==> src/rtl/grid_cursor_pkg.sv <==
// Shared types and width helpers for the grid cursor block.
package grid_cursor_pkg;

    typedef enum logic [1:0] {
        IDLE = 2'd0,
        ONE  = 2'd1,
        PAIR = 2'd2
    } sel_state_t;

    localparam int DEF_ROWS = 6;
    localparam int DEF_COLS = 6;

    function automatic int idx_w(input int rows, input int cols);
        return $clog2(rows * cols);
    endfunction

    function automatic int row_w(input int rows);
        return $clog2(rows);
    endfunction

    function automatic int col_w(input int cols);
        return $clog2(cols);
    endfunction

endpackage

==> src/rtl/grid_cursor_if.sv <==
// Tile-pair handshake from the cursor to the match checker.
interface grid_cursor_if
    import grid_cursor_pkg::*;
#(
    parameter int IDX_W = idx_w(DEF_ROWS, DEF_COLS)
) ();

    logic             pair_valid;
    logic             pair_ready;
    logic [IDX_W-1:0] pair_a;
    logic [IDX_W-1:0] pair_b;

    modport master (output pair_valid, output pair_a, output pair_b, input pair_ready);
    modport slave  (input pair_valid, input pair_a, input pair_b, output pair_ready);

endinterface

==> src/rtl/grid_cursor_key_repeat.sv <==
// Per-direction press detector; with AUTO_REPEAT_EN defined it also auto-repeats
// a held button (opposite button not held) after REPEAT_DELAY, then every REPEAT_PERIOD.
module key_repeat #(
    parameter int REPEAT_DELAY  = 16,
    parameter int REPEAT_PERIOD = 8
) (
    input  logic clk,
    input  logic rst,
    input  logic btn,
`ifdef AUTO_REPEAT_EN
    input  logic opp,
`endif
    output logic step
);

    logic btn_q;

    always_ff @(posedge clk or posedge rst) begin
        if (rst) btn_q <= 1'b0;
        else     btn_q <= btn;
    end

`ifdef AUTO_REPEAT_EN
    localparam int CNT_MAX = (REPEAT_DELAY > REPEAT_PERIOD) ? REPEAT_DELAY : REPEAT_PERIOD;
    localparam int CNT_W   = $clog2(CNT_MAX + 1);

    logic [CNT_W-1:0] cnt_q;
    logic [CNT_W-1:0] cnt_nxt;
    logic             active;
    logic             rise;
    logic             tc;

    // cnt_q==0 means disarmed; a repeat fires when the counter reaches 1.
    assign active = btn & ~opp;
    assign rise   = btn & ~btn_q;
    assign tc     = active & (cnt_q == CNT_W'(1));
    assign step   = (active & rise) | tc;

    always_comb begin
        cnt_nxt = cnt_q;
        if (!active)             cnt_nxt = '0;
        else if (rise)           cnt_nxt = CNT_W'(REPEAT_DELAY);
        else if (tc)             cnt_nxt = CNT_W'(REPEAT_PERIOD);
        else if (cnt_q != '0)    cnt_nxt = cnt_q - CNT_W'(1);
    end

    always_ff @(posedge clk or posedge rst) begin
        if (rst) cnt_q <= '0;
        else     cnt_q <= cnt_nxt;
    end
`else
    assign step = btn & ~btn_q;
`endif

    if (REPEAT_DELAY < 1 || REPEAT_PERIOD < 1) begin : g_bad_repeat
        $error("key_repeat: REPEAT_DELAY and REPEAT_PERIOD must be >= 1");
    end

endmodule

==> src/rtl/grid_cursor.sv <==
// Board cursor for a ROWS x COLS grid with wrap/clamp edges and a two-tile select FSM.
// Define AUTO_REPEAT_EN to enable auto-repeat on held direction buttons.
module grid_cursor
    import grid_cursor_pkg::*;
#(
    parameter int  ROWS          = DEF_ROWS,
    parameter int  COLS          = DEF_COLS,
    parameter bit  WRAP          = 1'b1,
    parameter int  REPEAT_DELAY  = 16,
    parameter int  REPEAT_PERIOD = 8,
    localparam int N             = ROWS * COLS,
    localparam int ROW_W         = row_w(ROWS),
    localparam int COL_W         = col_w(COLS),
    localparam int IDX_W         = idx_w(ROWS, COLS)
) (
    input  logic               clk,
    input  logic               rst,
    input  logic               up,
    input  logic               down,
    input  logic               left,
    input  logic               right,
    input  logic               sel,
    grid_cursor_if.master      pair_if,
    output logic [N-1:0]       cur_bus,
    output logic [ROW_W-1:0]   cur_row,
    output logic [COL_W-1:0]   cur_col,
    output logic               first_valid,
    output logic [IDX_W-1:0]   first_idx
);

    localparam logic [ROW_W-1:0] ROW_LAST   = ROW_W'(ROWS - 1);
    localparam logic [COL_W-1:0] COL_LAST   = COL_W'(COLS - 1);
    localparam logic [N-1:0]     ONEHOT_MSB = {1'b1, {(N-1){1'b0}}};

    if (ROWS < 2 || COLS < 2) begin : g_bad_size
        $error("grid_cursor: ROWS and COLS must be >= 2");
    end

    logic up_step, down_step, left_step, right_step;

    key_repeat #(.REPEAT_DELAY(REPEAT_DELAY), .REPEAT_PERIOD(REPEAT_PERIOD)) u_up (
        .clk  (clk),
        .rst  (rst),
        .btn  (up),
`ifdef AUTO_REPEAT_EN
        .opp  (down),
`endif
        .step (up_step)
    );

    key_repeat #(.REPEAT_DELAY(REPEAT_DELAY), .REPEAT_PERIOD(REPEAT_PERIOD)) u_down (
        .clk  (clk),
        .rst  (rst),
        .btn  (down),
`ifdef AUTO_REPEAT_EN
        .opp  (up),
`endif
        .step (down_step)
    );

    key_repeat #(.REPEAT_DELAY(REPEAT_DELAY), .REPEAT_PERIOD(REPEAT_PERIOD)) u_left (
        .clk  (clk),
        .rst  (rst),
        .btn  (left),
`ifdef AUTO_REPEAT_EN
        .opp  (right),
`endif
        .step (left_step)
    );

    key_repeat #(.REPEAT_DELAY(REPEAT_DELAY), .REPEAT_PERIOD(REPEAT_PERIOD)) u_right (
        .clk  (clk),
        .rst  (rst),
        .btn  (right),
`ifdef AUTO_REPEAT_EN
        .opp  (left),
`endif
        .step (right_step)
    );

    logic [ROW_W-1:0] row_q, row_nxt;
    logic [COL_W-1:0] col_q, col_nxt;
    logic [IDX_W-1:0] cur_idx;

    // Opposite steps in the same cycle cancel; vertical and horizontal are independent.
    always_comb begin
        row_nxt = row_q;
        if (up_step && !down_step) begin
            if (row_q != '0)   row_nxt = row_q - ROW_W'(1);
            else if (WRAP)     row_nxt = ROW_LAST;
        end else if (down_step && !up_step) begin
            if (row_q != ROW_LAST) row_nxt = row_q + ROW_W'(1);
            else if (WRAP)         row_nxt = '0;
        end
    end

    always_comb begin
        col_nxt = col_q;
        if (left_step && !right_step) begin
            if (col_q != '0)   col_nxt = col_q - COL_W'(1);
            else if (WRAP)     col_nxt = COL_LAST;
        end else if (right_step && !left_step) begin
            if (col_q != COL_LAST) col_nxt = col_q + COL_W'(1);
            else if (WRAP)         col_nxt = '0;
        end
    end

    always_ff @(posedge clk or posedge rst) begin
        if (rst) begin
            row_q <= '0;
            col_q <= '0;
        end else begin
            row_q <= row_nxt;
            col_q <= col_nxt;
        end
    end

    assign cur_idx = IDX_W'(row_q) * IDX_W'(COLS) + IDX_W'(col_q);
    assign cur_bus = ONEHOT_MSB >> cur_idx;
    assign cur_row = row_q;
    assign cur_col = col_q;

    logic             sel_q;
    logic             sel_press;
    sel_state_t       state_q, state_nxt;
    logic [IDX_W-1:0] first_q, first_nxt;
    logic [IDX_W-1:0] a_q, a_nxt;
    logic [IDX_W-1:0] b_q, b_nxt;

    assign sel_press = sel & ~sel_q;

    // cur_idx is the registered position, so a same-cycle move never affects sel.
    always_comb begin
        state_nxt = state_q;
        first_nxt = first_q;
        a_nxt     = a_q;
        b_nxt     = b_q;
        case (state_q)
            IDLE: begin
                if (sel_press) begin
                    state_nxt = ONE;
                    first_nxt = cur_idx;
                end
            end
            ONE: begin
                if (sel_press) begin
                    if (cur_idx == first_q) begin
                        state_nxt = IDLE;
                    end else begin
                        state_nxt = PAIR;
                        a_nxt     = first_q;
                        b_nxt     = cur_idx;
                    end
                end
            end
            PAIR: begin
                if (pair_if.pair_ready) state_nxt = IDLE;
            end
            default: state_nxt = IDLE;
        endcase
    end

    always_ff @(posedge clk or posedge rst) begin
        if (rst) begin
            sel_q   <= 1'b0;
            state_q <= IDLE;
            first_q <= '0;
            a_q     <= '0;
            b_q     <= '0;
        end else begin
            sel_q   <= sel;
            state_q <= state_nxt;
            first_q <= first_nxt;
            a_q     <= a_nxt;
            b_q     <= b_nxt;
        end
    end

    assign first_valid        = (state_q != IDLE);
    assign first_idx          = first_q;
    assign pair_if.pair_valid = (state_q == PAIR);
    assign pair_if.pair_a     = a_q;
    assign pair_if.pair_b     = b_q;

endmodule
==> src/flat_wrapper.sv <==
// flat-port wrapper written by rule: the top's interface ports become plain ports
module grid_cursor_flat import grid_cursor_pkg::*;
#(
    parameter int  ROWS          = DEF_ROWS,
    parameter int  COLS          = DEF_COLS,
    parameter bit  WRAP          = 1'b1,
    parameter int  REPEAT_DELAY  = 16,
    parameter int  REPEAT_PERIOD = 8,
    localparam int N             = ROWS * COLS,
    localparam int ROW_W         = row_w(ROWS),
    localparam int COL_W         = col_w(COLS),
    localparam int IDX_W         = idx_w(ROWS, COLS)
)
  (clk, rst, up, down, left, right, sel, cur_bus, cur_row, cur_col, first_valid, first_idx, pair_if_pair_valid, pair_if_pair_a, pair_if_pair_b, pair_if_pair_ready);
  grid_cursor_if pair_if_i ();
  input  logic clk;
  input  logic rst;
  input  logic up;
  input  logic down;
  input  logic left;
  input  logic right;
  input  logic sel;
  output logic [N-1:0] cur_bus;
  output logic [ROW_W-1:0] cur_row;
  output logic [COL_W-1:0] cur_col;
  output logic first_valid;
  output logic [IDX_W-1:0] first_idx;
  output wire logic [$bits(pair_if_i.pair_valid)-1:0] pair_if_pair_valid;
  output wire logic [$bits(pair_if_i.pair_a)-1:0] pair_if_pair_a;
  output wire logic [$bits(pair_if_i.pair_b)-1:0] pair_if_pair_b;
  input wire logic [$bits(pair_if_i.pair_ready)-1:0] pair_if_pair_ready;
  assign pair_if_pair_valid = pair_if_i.pair_valid;
  assign pair_if_pair_a = pair_if_i.pair_a;
  assign pair_if_pair_b = pair_if_i.pair_b;
  assign pair_if_i.pair_ready = pair_if_pair_ready;
  grid_cursor #(.ROWS(ROWS), .COLS(COLS), .WRAP(WRAP), .REPEAT_DELAY(REPEAT_DELAY), .REPEAT_PERIOD(REPEAT_PERIOD)) u_core (.clk(clk), .rst(rst), .up(up), .down(down), .left(left), .right(right), .sel(sel), .pair_if(pair_if_i), .cur_bus(cur_bus), .cur_row(cur_row), .cur_col(cur_col), .first_valid(first_valid), .first_idx(first_idx));
endmodule
==> config.mk <==
export PLATFORM = ihp-sg13g2
export DESIGN_NAME = grid_cursor_flat
export DESIGN_NICKNAME = d
export VERILOG_FILES = /design/src/rtl/grid_cursor_pkg.sv /design/src/rtl/grid_cursor_if.sv /design/src/rtl/grid_cursor_key_repeat.sv /design/src/rtl/grid_cursor.sv /design/src/flat_wrapper.sv
export SDC_FILE = /design/constraint.sdc
export NUM_CORES = 1
export LEC_CHECK = 0
export ABC_AREA = 1
export BUFFER_PORTS_ARGS = -buffer_cell sg13g2_buf_1
export CORE_MARGIN = 35
export CORE_UTILIZATION = 54
export DETAILED_ROUTE_END_ITERATION = 10
export GPL_ROUTABILITY_DRIVEN = 0
export HOLD_SLACK_MARGIN = 0.03
export PLACE_DENSITY = 0.84
export SLEW_MARGIN = 25
export SYNTH_ARGS = -nofsm -noshare
export SYNTH_HDL_FRONTEND = slang
export SYNTH_SLANG_ARGS = --single-unit
==> constraint.sdc <==
create_clock -name clk -period 3.86 [get_ports clk]
set_input_delay 0.193 -clock clk [delete_from_list [all_inputs] [get_ports clk]]
set_output_delay 0.193 -clock clk [all_outputs]
set_load 0.01 [all_outputs]
Yosys cells after proc, flatten, opt, wreduce, memory -nomap -nowiden
Index checks and enable logic that the tools add are counted.
- bitwise operators: 11
- mux-type cells: 13
- reductions and logical operators: 17
- multipliers: 1
- shift-type cells: 1
- $add $sub $neg: 5
- equality and inequality tests: 8
- operator list (cell ; number):
    right shift 36 x 6 -> 36 bit, first input constant ; 1
    2-to-1 mux 3 bit ; 8
    2-to-1 mux 2 bit ; 4
    adder 3 x 1 -> 3 bit, second input constant ; 2
    adder 6 x 3 -> 6 bit ; 1
    equality test 6 bit ; 1
    != test 2 x 1 -> 1 bit, second input constant ; 3
    != test 3 bit, second input constant ; 2
    inverter 1 bit ; 6
    case mux 2 bit (3 select lines) ; 1
    AND reduction 3 bit ; 2
    nonzero test 2 bit ; 3
    nonzero test 3 bit ; 2
    subtractor 3 x 1 -> 3 bit, second input constant ; 2
    bitwise AND 1 bit ; 5
    multiplier 3 x 2 -> 5 bit, second input constant ; 1
    logical AND 1 bit ; 4
    zero test 1 bit ; 4
    equality test 2 x 1 -> 1 bit, second input constant ; 1
    equality test 2 bit, second input constant ; 1
    zero test 2 bit ; 1
    AND reduction 2 bit ; 1
- input port bits: 8
- register bits: 31
- output and inout bits: 62
- logic and storage cells: 67

Longest topological paths before layout
Gate-level depths: netlist (run 1).
- depth in word-level cells: 6
- depth in mapped cells: 15
- gate-level depth less buffers: 13

Modules after synthesis
Synthesis (run 1) repeated with hierarchy kept, for this count alone.
- cell total of the unflattened synthesis: 264
- area, all modules: 3440.0 µm²
- modules (own cells, without submodules) (module ; area each (µm²) ; cells an instance ; instances ; sequential area each (µm²)):
    grid_cursor ; 3149.7 ; 248 ; 1 ; 1322.7
    key_repeat ; 72.6 ; 4 ; 4 ; 49.0

Worst setup path after synthesis (run 1)
No wires, ideal clock.
- path type: reg2out
- from: register u_core.row_q[0] (netlist: u_core.cur_row[0])
- to: output port cur_bus[6]
- required time: 3.667 ns
- stages on the path, launching flop included: 12
- setup slack: 2.476 ns
- buffers on the path: 3
- arrival: 1.191 ns
- path through: dfrbpq_1 buf_8 xnor2_1 nand2_1 a21oi_2 inv_2 nand2_1 nor2b_2 buf_4 inv_1 buf_2 nor2_1
- word-level cells in the longest chain between the ends: 3
- RTL lines (element ; RTL line ; source):
    from (decl) ; grid_cursor.sv:81 ; logic [ROW_W-1:0] row_q, row_nxt;
    from (signal assigned) ; grid_cursor.sv:113 ; row_q <= row_nxt;
    multiplier 3 x 2 -> 5 bit ; grid_cursor.sv:118 ; assign cur_idx = IDX_W'(row_q) * IDX_W'(COLS) + IDX_W'(col_q);
    adder 6 x 3 -> 6 bit ; grid_cursor.sv:118 ;
    right shift 36 x 6 -> 36 bit ; grid_cursor.sv:119 ; assign cur_bus = ONEHOT_MSB >> cur_idx;
    to (decl) ; flat_wrapper.sv:23 ; output logic [N-1:0] cur_bus;
No other way between the ends.

Final worst setup path (run 1)
- from: register u_core.row_q[1] (netlist: u_core.cur_row[1])
- to: output port cur_bus[3]
The elaborated chain is that of the path after synthesis.

==> summary.md, run 1 <==
| Metric | Value |
|---|---|
| Max-fanout violation count | `0` |
| F_max | `496.7 MHz` |
| GRT overflow | `0` |
| Setup Viol. Count Final | `0` |
| Area growth syn-to-layout | `16.82%` |
| Antenna cell count | `0` |
| Deepest clock path buffer count | `2` |
| Switching part of the total | `a little over two fifths` |
| Least-Margin Pin Slew | `between 0.2 and 0.25 ns` |
| Tap Cells | `0` |
| Cell-internal power | `0.0009943 W` |
| Register Area | `1519 um2` |
| CP Class | `reg -> out` |
| Critical path's largest stage delay | `between 0.2 and 0.25 ns` |
| Clock share of power | `a little under a tenth` |
| PD cells | `roughly 420 nW/um2` |
| # H-tree levels | `3` |
| Post-layout instance area | `4209 um2` |
| Fillers | `about 350` |
| Worst hold slack | `slightly below 0.06 ns` |
| Min-Delay Path Class | `in -> reg` |
| CTS clk-pin slew, worst paths | `0.04 ns` |
| Pin count of the biggest net entering global routing | `9` |
| Total Neg Setup Slack | `0 ns` |
| I/O pin count | `70` |
| Hold Crit Start | `up` |
| Synth Instances | `270` |
| Synth unique cells | `24` |
| Most frequent CP cell | `nand2_1` |
| Avg WL per Cell | `23.99 um` |
| Number of synthesized register bits | `31` |
| Worst ir drop on vdd | `6.763 mV` |
| Footprint of the multi-input gates | `1780 um2` |
| RSZ-0062 raised after global routing | `no` |
| DR DRC count | `0` |
| Vias in the first global route | `1839` |
| Crit path DAT | `~1.8 ns` |
| Initial antenna violation count | `0` |
| Cell Rows | `20` |
| Worst skew pair latency | `0.22 ns` |
| Setup crit start kind | `register` |
| Synth area leader | `dfrbpq_1` |
| Crit end category | `primary output` |
| Final ANT Viol Nets | `0` |
| Cts bufs inserted | `9` |
| Combinational Power Share | `52.0%` |
| Post-CTS sizing | `0` |
| Routed WL | `approximately 8500 um` |
| Max Cap Viol | `0` |
| Top cells by area, synth | `dfrbpq_1 42%, nor2_1 9.5%, nand2_1 8.7%` |
| Final period util | `between 50% and 60%` |
| Nets | `363` |
| Seq pwr share | `between 30 and 40%` |
| NetSw | `0.0007588 W` |
| Post-synthesis sequential area ratio | `42.15%` |
| Cell Area, Placed | `4073 um2` |
| Die Height | `~150 um` |
| Max Slew Vio Count | `0` |
| Via count | `1900` |
| Worst Path Required | `3.67 ns` |
| Clock Sinks | `31` |
| DIE WIDTH | `~150 um` |
| Netlist Area Pre-Place | `3603 um2` |
| Synth warn | `1` |
| GRT Total Usage | `4.930%` |
| Final min period | `2.013 ns` |
| Slew margin rel. | `90.78%` |
| DR vias/cell | `5.367` |
| Initial Utilization | `58.41%` |
| Syn Area/Cell | `13.35 um2` |
| Post-CTS setup buffer count | `0` |
| Reg2Reg Launch Point | `u_core.cur_row[1]` |
| Setup ws final | `1.847 ns` |
| Critical-path top delay cell | `dfrbpq_1` |
| HPWL after DPL | `7096 um` |
| Critical Path Start | `u_core.cur_row[1]` |
| Critical path cell sequence | `buf_1 -> nand2_2 -> xnor2_1 -> nand2_1 -> nand2_1 -> nand2_1 -> nand2_1 -> inv_2 -> buf_1 -> nand2_1 -> nor3_1 -> buf_1` |
| Placement Setup Slack | `2.073 ns` |
| Iteration-0 DRC Markers | `~150` |
| Mapped Nets | `278` |
| Synth top area share | `42.15%` |
| First-pass GRT wire length | `12710 um` |
| Core box area | `6169 um2` |
| Port Buffer Count | `69` |
| Root Driver | `buf_4` |
| Status | `completed` |
| CTS tree | `done` |
| P_leak | `137.3 nW` |
| Post-CTS Hold Buffers | `0` |
| Detailed Routing Iterations Pass 1 | `4` |
| Share of layout cells above drive strength 1 | `12.15%` |
| Clock Skew | `about 0.0064 ns` |
| Die area | `~23000 um2` |
| Max FO, Critical Path | `8` |
| Fin. Hold Viols | `0` |
cell usage after synthesis:
library cell / number
buf_8: 3
xnor2_1: 8
dfrbpq_1: 31
nor2b_2: 2
nand3_1: 18
inv_1: 25
nand2_1: 43
o21ai_1: 8
xor2_1: 2
a21oi_1: 9
buf_4: 2
nor2b_1: 5
nor2_1: 47
a22oi_1: 1
buf_1: 5
nand2_2: 27
and2_1: 1
nand3b_1: 1
nor3_1: 18
a21oi_2: 2
inv_2: 2
buf_2: 2
nor2_2: 1
nand2b_1: 7
power by group through the flow:
stage | clock [W] | combinational (W) | sequential (W)
global route | 0.000183 | 0.00101 | 0.000693
global placement | 0 | 0.000892 | 0.000681
floorplan | 0 | 0.000644 | 0.000685
detailed placement | 0 | 0.000913 | 0.000684
finish | 0.000164 | 0.000912 | 0.000678
CTS | 0.000168 | 0.000921 | 0.000680
worst paths after layout:
| path | to | slack [ns] | depth (start not counted) |
|---|---|---|---|
| hold reg to reg | u_core.pair_if.pair_a[0] | 0.29 | 2 |
| hold / removal | u_core.u_up.btn_q | 0.06 | 1 |
| max in group asynchronous | u_core.pair_if.pair_b[1] | 3.14 | 4 |
| setup / recovery | cur_bus[3] | 1.85 | 12 |
| min in group asynchronous | u_core.cur_row[2] | 0.21 | 2 |
| setup reg to reg | u_core.pair_if.pair_b[4] | 2.04 | 15 |
cell type report:
type	count	share of cell area, %
clock buffers	9	3.103
clock inverters	1	0.1293
inverters	27	3.578
multi-input cells	200	42.28
flip-flops and latches	31	36.08
repair buffers	86	14.83
placed cells by master (no fill, tap or decap):
master	instances
xnor2_1	8
nor2b_1	5
nand2_2	27
a21oi_2	2
nor3_1	18
dfrbpq_1	31
nand3_1	18
nor2_1	47
nand2b_1	7
nand2_1	43
nor2b_2	2
buf_1	86
nor2_2	1
a22oi_1	1
a21oi_1	9
xor2_1	2
o21ai_1	8
and2_1	1
nand3b_1	1
buf_4	9
inv_1	26
inv_2	2
flip-flops by register name, summed over array words and instances, names as in the netlist, 2 cells and up:
name	count
u_core.cur_col	3
u_core.pair_if.pair_b	6
u_core.pair_if.pair_a	6
u_core.state_q	2
u_core.cur_row	3
u_core.first_idx	6
cells by family (layout without fill, tap and decap cells):
group / after synthesis / after routing / share of synthesized area [%]
simple gates: 170 / 170 / 39.98
buf+inv: 39 / 123 / 8.459
flops: 31 / 31 / 42.15
compound gates: 20 / 20 / 5.387
xor+xnor: 10 / 10 / 4.028
critical path, delay by kind of cell, from the launching register on:
family                 cells  cell delay, ns
AND/OR/NAND/NOR            7            0.70
XOR/XNOR                   1            0.14
flip-flops                 1            0.23
buffers and inverters      4            0.52
per-stage QoR:
| stage | instances | utilization (%) | total power (W) |
|---|---|---|---|
| finish | 354 | 68.24 | 0.001753 |
| global route | 354 | 68.24 | 0.001886 |
| CTS | 354 | 68.24 | 0.001768 |
| detailed placement | 344 | 66.03 | 0.001597 |
| global placement | 344 | 66.03 | 0.001573 |
| floorplan | 270 | - | 0.001329 |
routing by layer:
metal | routed length, um | GRT usage (%) | part of all wire, %
Metal3 | 3568 | 7.697 | 42
Metal4 | 229 | 0 | 2.7
Metal5 | 0 | 0 | 0
Metal2 | 4695 | 12.52 | 55
No activity file was read; power rests on OpenSTA's default activity.
==> run 2: changes to the inputs <==
- ABC_AREA: 1 -> 0
- CORE_UTILIZATION: 54 -> 52
- PLACE_DENSITY: 0.84 -> 0.82
- clock period: 3.86 -> 2.1 ns (I/O delays scaled with it)
==> summary.md, run 2 <==
| Metric | Value |
|---|---|
| Nets | `313 (was 363)` |
| Crit end category | `register (was primary output)` |
| P_leak | `143.2 nW (was 137.3 nW)` |
| Share of layout cells above drive strength 1 | `3.947% (was 12.15%)` |
| Clock share of power | `10.8% (was 9.3%)` |
| Seq pwr share | `46.6% (was 38.7%)` |
| Antenna cell count | `0 (unchanged)` |
| Detailed Routing Iterations Pass 1 | `4 (unchanged)` |
| Final min period | `1.717 ns` |
| Capturing point of the worst reg2reg path | `u_core.pair_if.pair_a[4] (was u_core.pair_if.pair_b[4])` |
| Vias in the first global route | `1700 (was 1839)` |
| Die Height | `150.4 um (was 151.7 um)` |
| Max Cap Viol | `0 (unchanged)` |
| Synth area leader | `dfrbpq_1 (unchanged)` |
| FF-to-FF setup slack | `0.38 ns (was 2.04 ns)` |
| Synth Instances | `214 (was 270)` |
| Synth warn | `1 (unchanged)` |
| Fin. Hold Viols | `0 (unchanged)` |
| I/O pin count | `70 (unchanged)` |
| CTS tree | `done (unchanged)` |
| R2R depth | `8 (was 15)` |
| Synth cell count leaders | `39 x nor2_1, 31 x dfrbpq_1, 14 x mux2_1 (was 47 x nor2_1, 43 x nand2_1, 31 x dfrbpq_1)` |
| Synth unique cells | `26 (was 24)` |
| Crit path DAT | `1.82 ns (about the same)` |
| Critical-path top delay cell | `a221oi_1 (was dfrbpq_1)` |
| Synth top area share | `45.20% (was 42.15%)` |
| Syn Area/Cell | `15.70 um2 (was 13.35 um2)` |
| DR vias/cell | `5.651 (was 5.367)` |
| Max Slew Vio Count | `0 (unchanged)` |
| Commonest non-fill, non-tap cells in the layout | `89 x buf_1, 39 x nor2_1, 31 x dfrbpq_1 (was 86 x buf_1, 47 x nor2_1, 43 x nand2_1)` |
| Worst skew pair latency | `0.22 ns (about the same)` |
| Via count | `1718 (was 1900)` |
| Netlist Area Pre-Place | `3360 um2 (was 3603 um2)` |
| Footprint of the multi-input gates | `1622 um2 (was 1780 um2)` |
| Tap Cells | `0 (unchanged)` |
| Reg2Reg Launch Point | `u_core.cur_col[2] (was u_core.cur_row[1])` |
| Post-synth top flop | `dfrbpq_1 (unchanged)` |
| Least-Margin Pin Slew | `0.2523 ns (was 0.2312 ns)` |
| GRT overflow | `0 (unchanged)` |
| Pin count of the biggest net entering global routing | `9 (unchanged)` |
| Post-CTS sizing | `0 (unchanged)` |
| Root Driver | `buf_4 (unchanged)` |
| Hold Crit Depth | `3 (was 1)` |
| Post-synthesis sequential area ratio | `45.20% (was 42.15%)` |
| Slew margin rel. | `89.94% (was 90.78%)` |
| Final ANT Viol Nets | `0 (unchanged)` |
| Count leader, synth | `nor2_1 (unchanged)` |
| Setup crit start kind | `register (unchanged)` |
| CP Class | `reg -> reg (was reg -> out)` |
| Setup Viol. Count Final | `0 (unchanged)` |
| First-pass GRT wire length | `11890 um (was 12710 um)` |
| Port Buffer Count | `69 (unchanged)` |
| RSZ-0062 raised after global routing | `no (unchanged)` |
| Avg WL per Cell | `27.05 um (was 23.99 um)` |
| Core box area | `6060 um2 (was 6169 um2)` |
| Worst Path Required | `2.20 ns (was 3.67 ns)` |
| Mapped Nets | `222 (was 278)` |
| WP buf/inv | `2 (was 4)` |
| End of the worst hold path | `u_core.state_q[1] (was u_core.u_up.btn_q)` |
| Area growth syn-to-layout | `20.84% (was 16.82%)` |
| Routed WL | `8223 um (was 8493 um)` |
| Clock Skew | `0.005818 ns (was 0.006419 ns)` |
| # H-tree levels | `3 (unchanged)` |
| DR DRC count | `0 (unchanged)` |
| Status | `completed (unchanged)` |
| Initial antenna violation count | `0 (unchanged)` |
| Cts bufs inserted | `9 (unchanged)` |
| Post-CTS setup buffer count | `0 (unchanged)` |
| Initial Utilization | `55.45% (was 58.41%)` |
| NetSw | `0.0009383 W (was 0.0007588 W)` |
| Final period util | `around 82%` |
| CTS clk-pin slew, worst paths | `0.04 ns (about the same)` |
| HPWL after DPL | `6945 um (was 7096 um)` |
| PD cells | `665.0 nW/um2 (was 416.5 nW/um2)` |
| Top cells by area, synth | `dfrbpq_1 45%, nor2_1 8.4%, mux2_1 7.6% (was dfrbpq_1 42%, nor2_1 9.5%, nand2_1 8.7%)` |
| Die area | `22620 um2 (was 23010 um2)` |
| Total Neg Setup Slack | `0 ns (unchanged)` |
| Cell-internal power | `0.001762 W (was 0.0009943 W)` |
| Fillers | `319 (was 346)` |
| Worst ir drop on vdd | `3.860 mV (was 6.763 mV)` |
| DIE WIDTH | `150.4 um (was 151.7 um)` |
| Crit-path leading delay family | `compound AO/OA/AOI/OAI gates (was simple AND/OR/NAND/NOR gates)` |
| Combinational Power Share | `42.6% (was 52.0%)` |
| Switching part of the total | `34.75% (was 43.28%)` |
| Min-Delay Path Class | `in -> reg (unchanged)` |
| F_max | `582.5 MHz` |
| Critical path's largest stage delay | `0.26 ns (was 0.23 ns)` |
| GRT Total Usage | `4.925% (was 4.930%)` |
| Critical path cell sequence | `buf_2 -> o21ai_1 -> a221oi_1 -> xor2_1 -> and4_1 -> a21oi_2 -> buf_1 -> mux2_1 (was buf_1 -> nand2_2 -> xnor2_1 -> nand2_1 -> nand2_1 -> nand2_1 -> nand2_1 -> inv_2 -> buf_1 -> nand2_1 -> nor3_1 -> buf_1)` |
| Clock Sinks | `31 (unchanged)` |
| Commonest non-fill, non-tap cell in the layout | `buf_1 (unchanged)` |
| Worst hold slack | `0.07874 ns (was 0.05910 ns)` |
| Max-fanout violation count | `0 (unchanged)` |
| Deepest clock path buffer count | `2 (unchanged)` |
| Hold Crit Start | `pair_if_pair_ready (was up)` |
| Number of synthesized register bits | `31 (unchanged)` |
| Register Area | `1519 um2 (unchanged)` |
| Max FO, Critical Path | `8 (unchanged)` |
| Cell Rows | `20 (unchanged)` |
| Iteration-0 DRC Markers | `110 (was 149)` |
[run 2: power groups by stage]
| stage | logic [W] | clock network [W] | registers (W) |
|---|---|---|---|
| floorplan | 0.000826 | 0 | 0.00126 |
| global placement | 0.00115 | 0 | 0.00126 |
| detailed placement | 0.00116 | 0 | 0.00127 |
| CTS | 0.00117 | 0.000296 | 0.00127 |
| global route | 0.00127 | 0.000319 | 0.00128 |
| finish | 0.00115 | 0.000292 | 0.00126 |
[run 2: worst max path at each step]
stage                            startpoint                        to  slack, ns  cells after the start
final                     u_core.cur_col[2]  u_core.pair_if.pair_a[4]       0.38                      8
after global routing      u_core.cur_col[2]  u_core.pair_if.pair_a[4]       0.30                      8
after CTS                 u_core.cur_col[2]  u_core.pair_if.pair_a[4]       0.40                      8
after detailed placement  u_core.cur_col[2]  u_core.pair_if.pair_a[4]       0.41                      8
after global placement    u_core.cur_col[2]  u_core.pair_if.pair_b[2]       0.49                      8
after floorplan           u_core.cur_row[0]  u_core.pair_if.pair_b[0]       0.73                      8
[run 2: through the flow]
| step | total power, W | utilization (%) | std cells | setup WS (ns) | instance area (um2) |
|---|---|---|---|---|---|
| 3_3_place_gp | 0.002408 | 63.41 | 289 | 0.4919 | 3843 |
| 2_1_floorplan | 0.002085 | - | 214 | 0.7290 | 3360 |
| 4_1_cts | 0.002734 | 67.01 | 304 | 0.4014 | 4061 |
| 6_report | 0.002700 | 67.01 | 304 | 0.3831 | 4061 |
| 5_1_grt | 0.002876 | 67.01 | 304 | 0.2987 | 4061 |
| 3_5_place_dp | 0.002437 | 63.41 | 289 | 0.4140 | 3843 |
[run 2: final cells by class]
type                       count  share of cell area [%]
clock inverter                 1                  0.1340
inverter                       7                  0.9383
timing repair buffer          96                   18.36
multi-input combinational    160                   39.95
clock buffer                   9                   3.217
sequential                    31                   37.40
[run 2: routing by layer]
layer / vias to the layer above / share of wire (%) / GRT usage [%] / routed length [um]
Metal2: 776 / 54 / 12.16 / 4408
Metal4: 0 / 1.4 / 0 / 112
Metal3: 27 / 45 / 7.973 / 3702
Metal1: 915 / - / - / -
Metal5: - / 0 / 0 / 0
[run 2: repair_timing]
action | CTS | global route
endpoints found under the setup margin | 0 | 0
hold buffers | 5 | 0
hold endpoints to repair | 5 | 0
[run 2: kinds of logic (layout without fill, tap and decap cells)]
| logic type | count (synthesis) | count (layout) | synth area share, % |
|---|---|---|---|
| and+or+nand+nor | 111 | 111 | 28.56 |
| DFF | 31 | 31 | 45.20 |
| buffers and inverters | 23 | 113 | 6.534 |
| AOI/OAI and AO/OA | 21 | 21 | 6.099 |
| xor gates and xnor gates | 14 | 14 | 6.048 |
| muxes | 14 | 14 | 7.560 |
[run 2: worst reg2reg max path, stage by stage, from the launching register on]
cell and delay [ns]:
dfrbpq_1 0.24, buf_2 0.15, o21ai_1 0.09, a221oi_1 0.26, xor2_1 0.16, and4_1 0.21
a21oi_2 0.14, buf_1 0.19, mux2_1 0.17
==> run 3: changes to the inputs <==
- CORE_UTILIZATION: 52 -> 47
- PLACE_DENSITY: 0.82 -> 0.78
- clock period: 2.1 -> 1.5 ns (I/O delays scaled with it)
==> summary.md, run 3 (same netlist as run 2, synthesis figures left out) <==
| Metric | Value |
|---|---|
| DIE WIDTH | `154.6 um (was 150.4 um)` |
| Worst Setup EP | `u_core.pair_if.pair_a[4] (unchanged)` |
| Vias in the first global route | `1733 (was 1700)` |
| Footprint of the multi-input gates | `1622 um2 (unchanged)` |
| F_max | `724.5 MHz (was 582.5 MHz)` |
| CP Class | `reg -> reg (unchanged)` |
| DR vias/cell | `5.592 (was 5.651)` |
| Die Height | `154.6 um (was 150.4 um)` |
| Wire length on Metal4 | `115 um (was 112 um)` |
| Least-Margin Pin Slew | `0.2262 ns (was 0.2523 ns)` |
| Worst skew pair latency | `0.22 ns (about the same)` |
| Initial antenna violation count | `0 (unchanged)` |
| Final min period | `1.380 ns (was 1.717 ns)` |
| Max Slew Vio Count | `0 (unchanged)` |
| Nets | `318 (was 313)` |
| DR DRC count | `0 (unchanged)` |
| Max-fanout violation count | `0 (unchanged)` |
| Final period util | `92.02% (was 81.76%)` |
| Port Buffer Count | `69 (unchanged)` |
| GRT overflow | `0 (unchanged)` |
| Total Neg Setup Slack | `0 ns (unchanged)` |
| Setup crit start kind | `register (unchanged)` |
| P_leak | `178.8 nW (was 143.2 nW)` |
| Initial Utilization | `50.11% (was 55.45%)` |
| Antenna cell count | `0 (unchanged)` |
| Deepest clock path buffer count | `2 (unchanged)` |
| NetSw | `0.001319 W (was 0.0009383 W)` |
| Share of layout cells above drive strength 1 | `4.207% (was 3.947%)` |
| R2R depth | `7 (was 8)` |
| Routed WL | `8284 um (was 8223 um)` |
| Cell Rows | `21 (was 20)` |
| Slew margin rel. | `90.98% (was 89.94%)` |
| FF-to-FF setup slack | `0.12 ns (was 0.38 ns)` |
| # H-tree levels | `3 (unchanged)` |
| Area growth syn-to-layout | `22.41% (was 20.84%)` |
| Busiest grt layer | `Metal2 (unchanged)` |
| Metal4 GRT Util | `0% (unchanged)` |
| Pin count of the biggest net entering global routing | `9 (unchanged)` |
| Clock Sinks | `31 (unchanged)` |
| Commonest non-fill, non-tap cell in the layout | `buf_1 (unchanged)` |
| Metal2 usage | `9.871% (was 12.16%)` |
| Final ANT Viol Nets | `0 (unchanged)` |
| Cell Area, Placed | `3892 um2 (was 3843 um2)` |
| Cell-internal power | `0.002496 W (was 0.001762 W)` |
| Combinational Power Share | `43.3% (was 42.6%)` |
| GRT Total Usage | `4.640% (was 4.925%)` |
| Status | `completed (unchanged)` |
| Commonest non-fill, non-tap cells in the layout | `95 x buf_1, 39 x nor2_1, 29 x dfrbpq_1 (was 89 x buf_1, 39 x nor2_1, 31 x dfrbpq_1)` |
| Detailed Routing Iterations Pass 1 | `4 (unchanged)` |
| Die area | `23890 um2 (was 22620 um2)` |
| Post-layout instance area | `4113 um2 (was 4061 um2)` |
| Crit end category | `register (unchanged)` |
| Worst ir drop on vdd | `8.029 mV (was 3.860 mV)` |
| Fin. Hold Viols | `0 (unchanged)` |
| Via count | `1728 (was 1718)` |
| Avg WL per Cell | `26.81 um (was 27.05 um)` |
| Root Driver | `buf_4 (unchanged)` |
| WL Metal3 | `4292 um (was 3702 um)` |
| Max Cap Viol | `0 (unchanged)` |
| Critical Path Start | `u_core.cur_row[1] (was u_core.cur_col[2])` |
| Post-CTS setup buffer count | `0 (unchanged)` |
| Setup ws final | `0.1197 ns (was 0.3831 ns)` |
| Setup Viol. Count Final | `0 (unchanged)` |
| Clock share of power | `10.5% (was 10.8%)` |
| HPWL after DPL | `6974 um (was 6945 um)` |
| Worst Path Required | `1.60 ns (was 2.20 ns)` |
| Seq pwr share | `46.2% (was 46.6%)` |
| Tot Pwr | `0.003815 W (was 0.002700 W)` |
| Crit path DAT | `1.48 ns (was 1.82 ns)` |
| Register Area | `1522 um2 (was 1519 um2)` |
| Capturing point of the worst reg2reg path | `u_core.pair_if.pair_a[4] (unchanged)` |
| Cts bufs inserted | `9 (unchanged)` |
| Iteration-0 DRC Markers | `85 (was 110)` |
| Tap Cells | `0 (unchanged)` |
| Min-Delay Path Class | `in -> reg (unchanged)` |
| I/O pin count | `70 (unchanged)` |
| CTS clk-pin slew, worst paths | `0.04 ns (about the same)` |
| Switching part of the total | `34.57% (was 34.75%)` |
| RSZ-0062 raised after global routing | `no (unchanged)` |
| Core box area | `6706 um2 (was 6060 um2)` |
| Clock Skew | `0.004459 ns (was 0.005818 ns)` |
| First-pass GRT wire length | `11990 um (was 11890 um)` |
| Max FO, Critical Path | `8 (unchanged)` |
| PD cells | `927.5 nW/um2 (was 665.0 nW/um2)` |
| Placement Setup Slack | `0.09836 ns (was 0.4140 ns)` |
| CTS tree | `done (unchanged)` |
| Metal2 WL | `3875 um (was 4408 um)` |
| Reg2Reg Launch Point | `u_core.cur_row[1] (was u_core.cur_col[2])` |
| Fillers | `377 (was 319)` |
| Metal3 GRT Util | `8.765% (was 7.973%)` |
## run 3: cell types whose count changed in the layout (fill, tap and decap cells not counted)
cell and delta:
buf_2 -2, buf_1 +6, dfrbpq_1 -2, buf_8 +1, dfrbpq_2 +2
## run 3: critical path: stages (launching register included)
cell	delay (ns)
dfrbpq_1	0.24
xor2_1	0.15
xnor2_1	0.16
xnor2_1	0.13
and4_1	0.21
a21oi_2	0.12
buf_8	0.12
mux2_1	0.14
## run 3: layer usage
metal   up-vias  share of wire [%]
Metal5        -                  0
Metal2      786                 47
Metal4        0                1.4
Metal3       18                 52
Metal1      924                  -
## run 3: worst min-delay path by stage
stage                       start              endpoint  slack [ns]  cells past startpoint
6_report       pair_if_pair_ready     u_core.state_q[1]        0.06                      3
3_3_place_gp                   up     u_core.u_up.btn_q        0.17                      1
4_1_cts        pair_if_pair_ready     u_core.state_q[1]        0.06                      3
3_5_place_dp                right  u_core.u_right.btn_q        0.17                      1
5_1_grt        pair_if_pair_ready     u_core.state_q[1]        0.05                      3
2_1_floorplan                 sel          u_core.sel_q        0.11                      0
## run 3: cell type report
class,instances,share of cell area (%)
Multi-Input combinational cell,160,39.44
Sequential cell,31,37.01
Timing Repair Buffer,101,19.32
Clock buffer,9,3.176
Inverter,7,0.9263
Clock inverter,1,0.1323
## run 3: stage by stage
step / cells / util (%) / hold WS (ns)
final: 309 / 61.34 / 0.06231
after global routing: 309 / 61.34 / 0.04891
after CTS: 309 / 61.28 / 0.05501
after detailed placement: 294 / 58.04 / 0.1719
after global placement: 294 / 58.04 / 0.1683
after floorplan: 214 / - / 0.1072
## run 3: repair_timing
action                                 4_1_cts  5_1_grt
endpoints found under the hold margin        5        0
setup endpoints to repair                    0        5
hold buffers                                 5        0
gates resized for setup                      0        2
## run 3: power by group through the flow
stage / Sequential, W / Combinational (W) / Clock, W
3_3_place_gp: 0.00177 / 0.00164 / 0
4_1_cts: 0.00177 / 0.00168 / 0.000416
5_1_grt: 0.00180 / 0.00183 / 0.000450
6_report: 0.00176 / 0.00165 / 0.000401
3_5_place_dp: 0.00177 / 0.00167 / 0
2_1_floorplan: 0.00176 / 0.00116 / 0
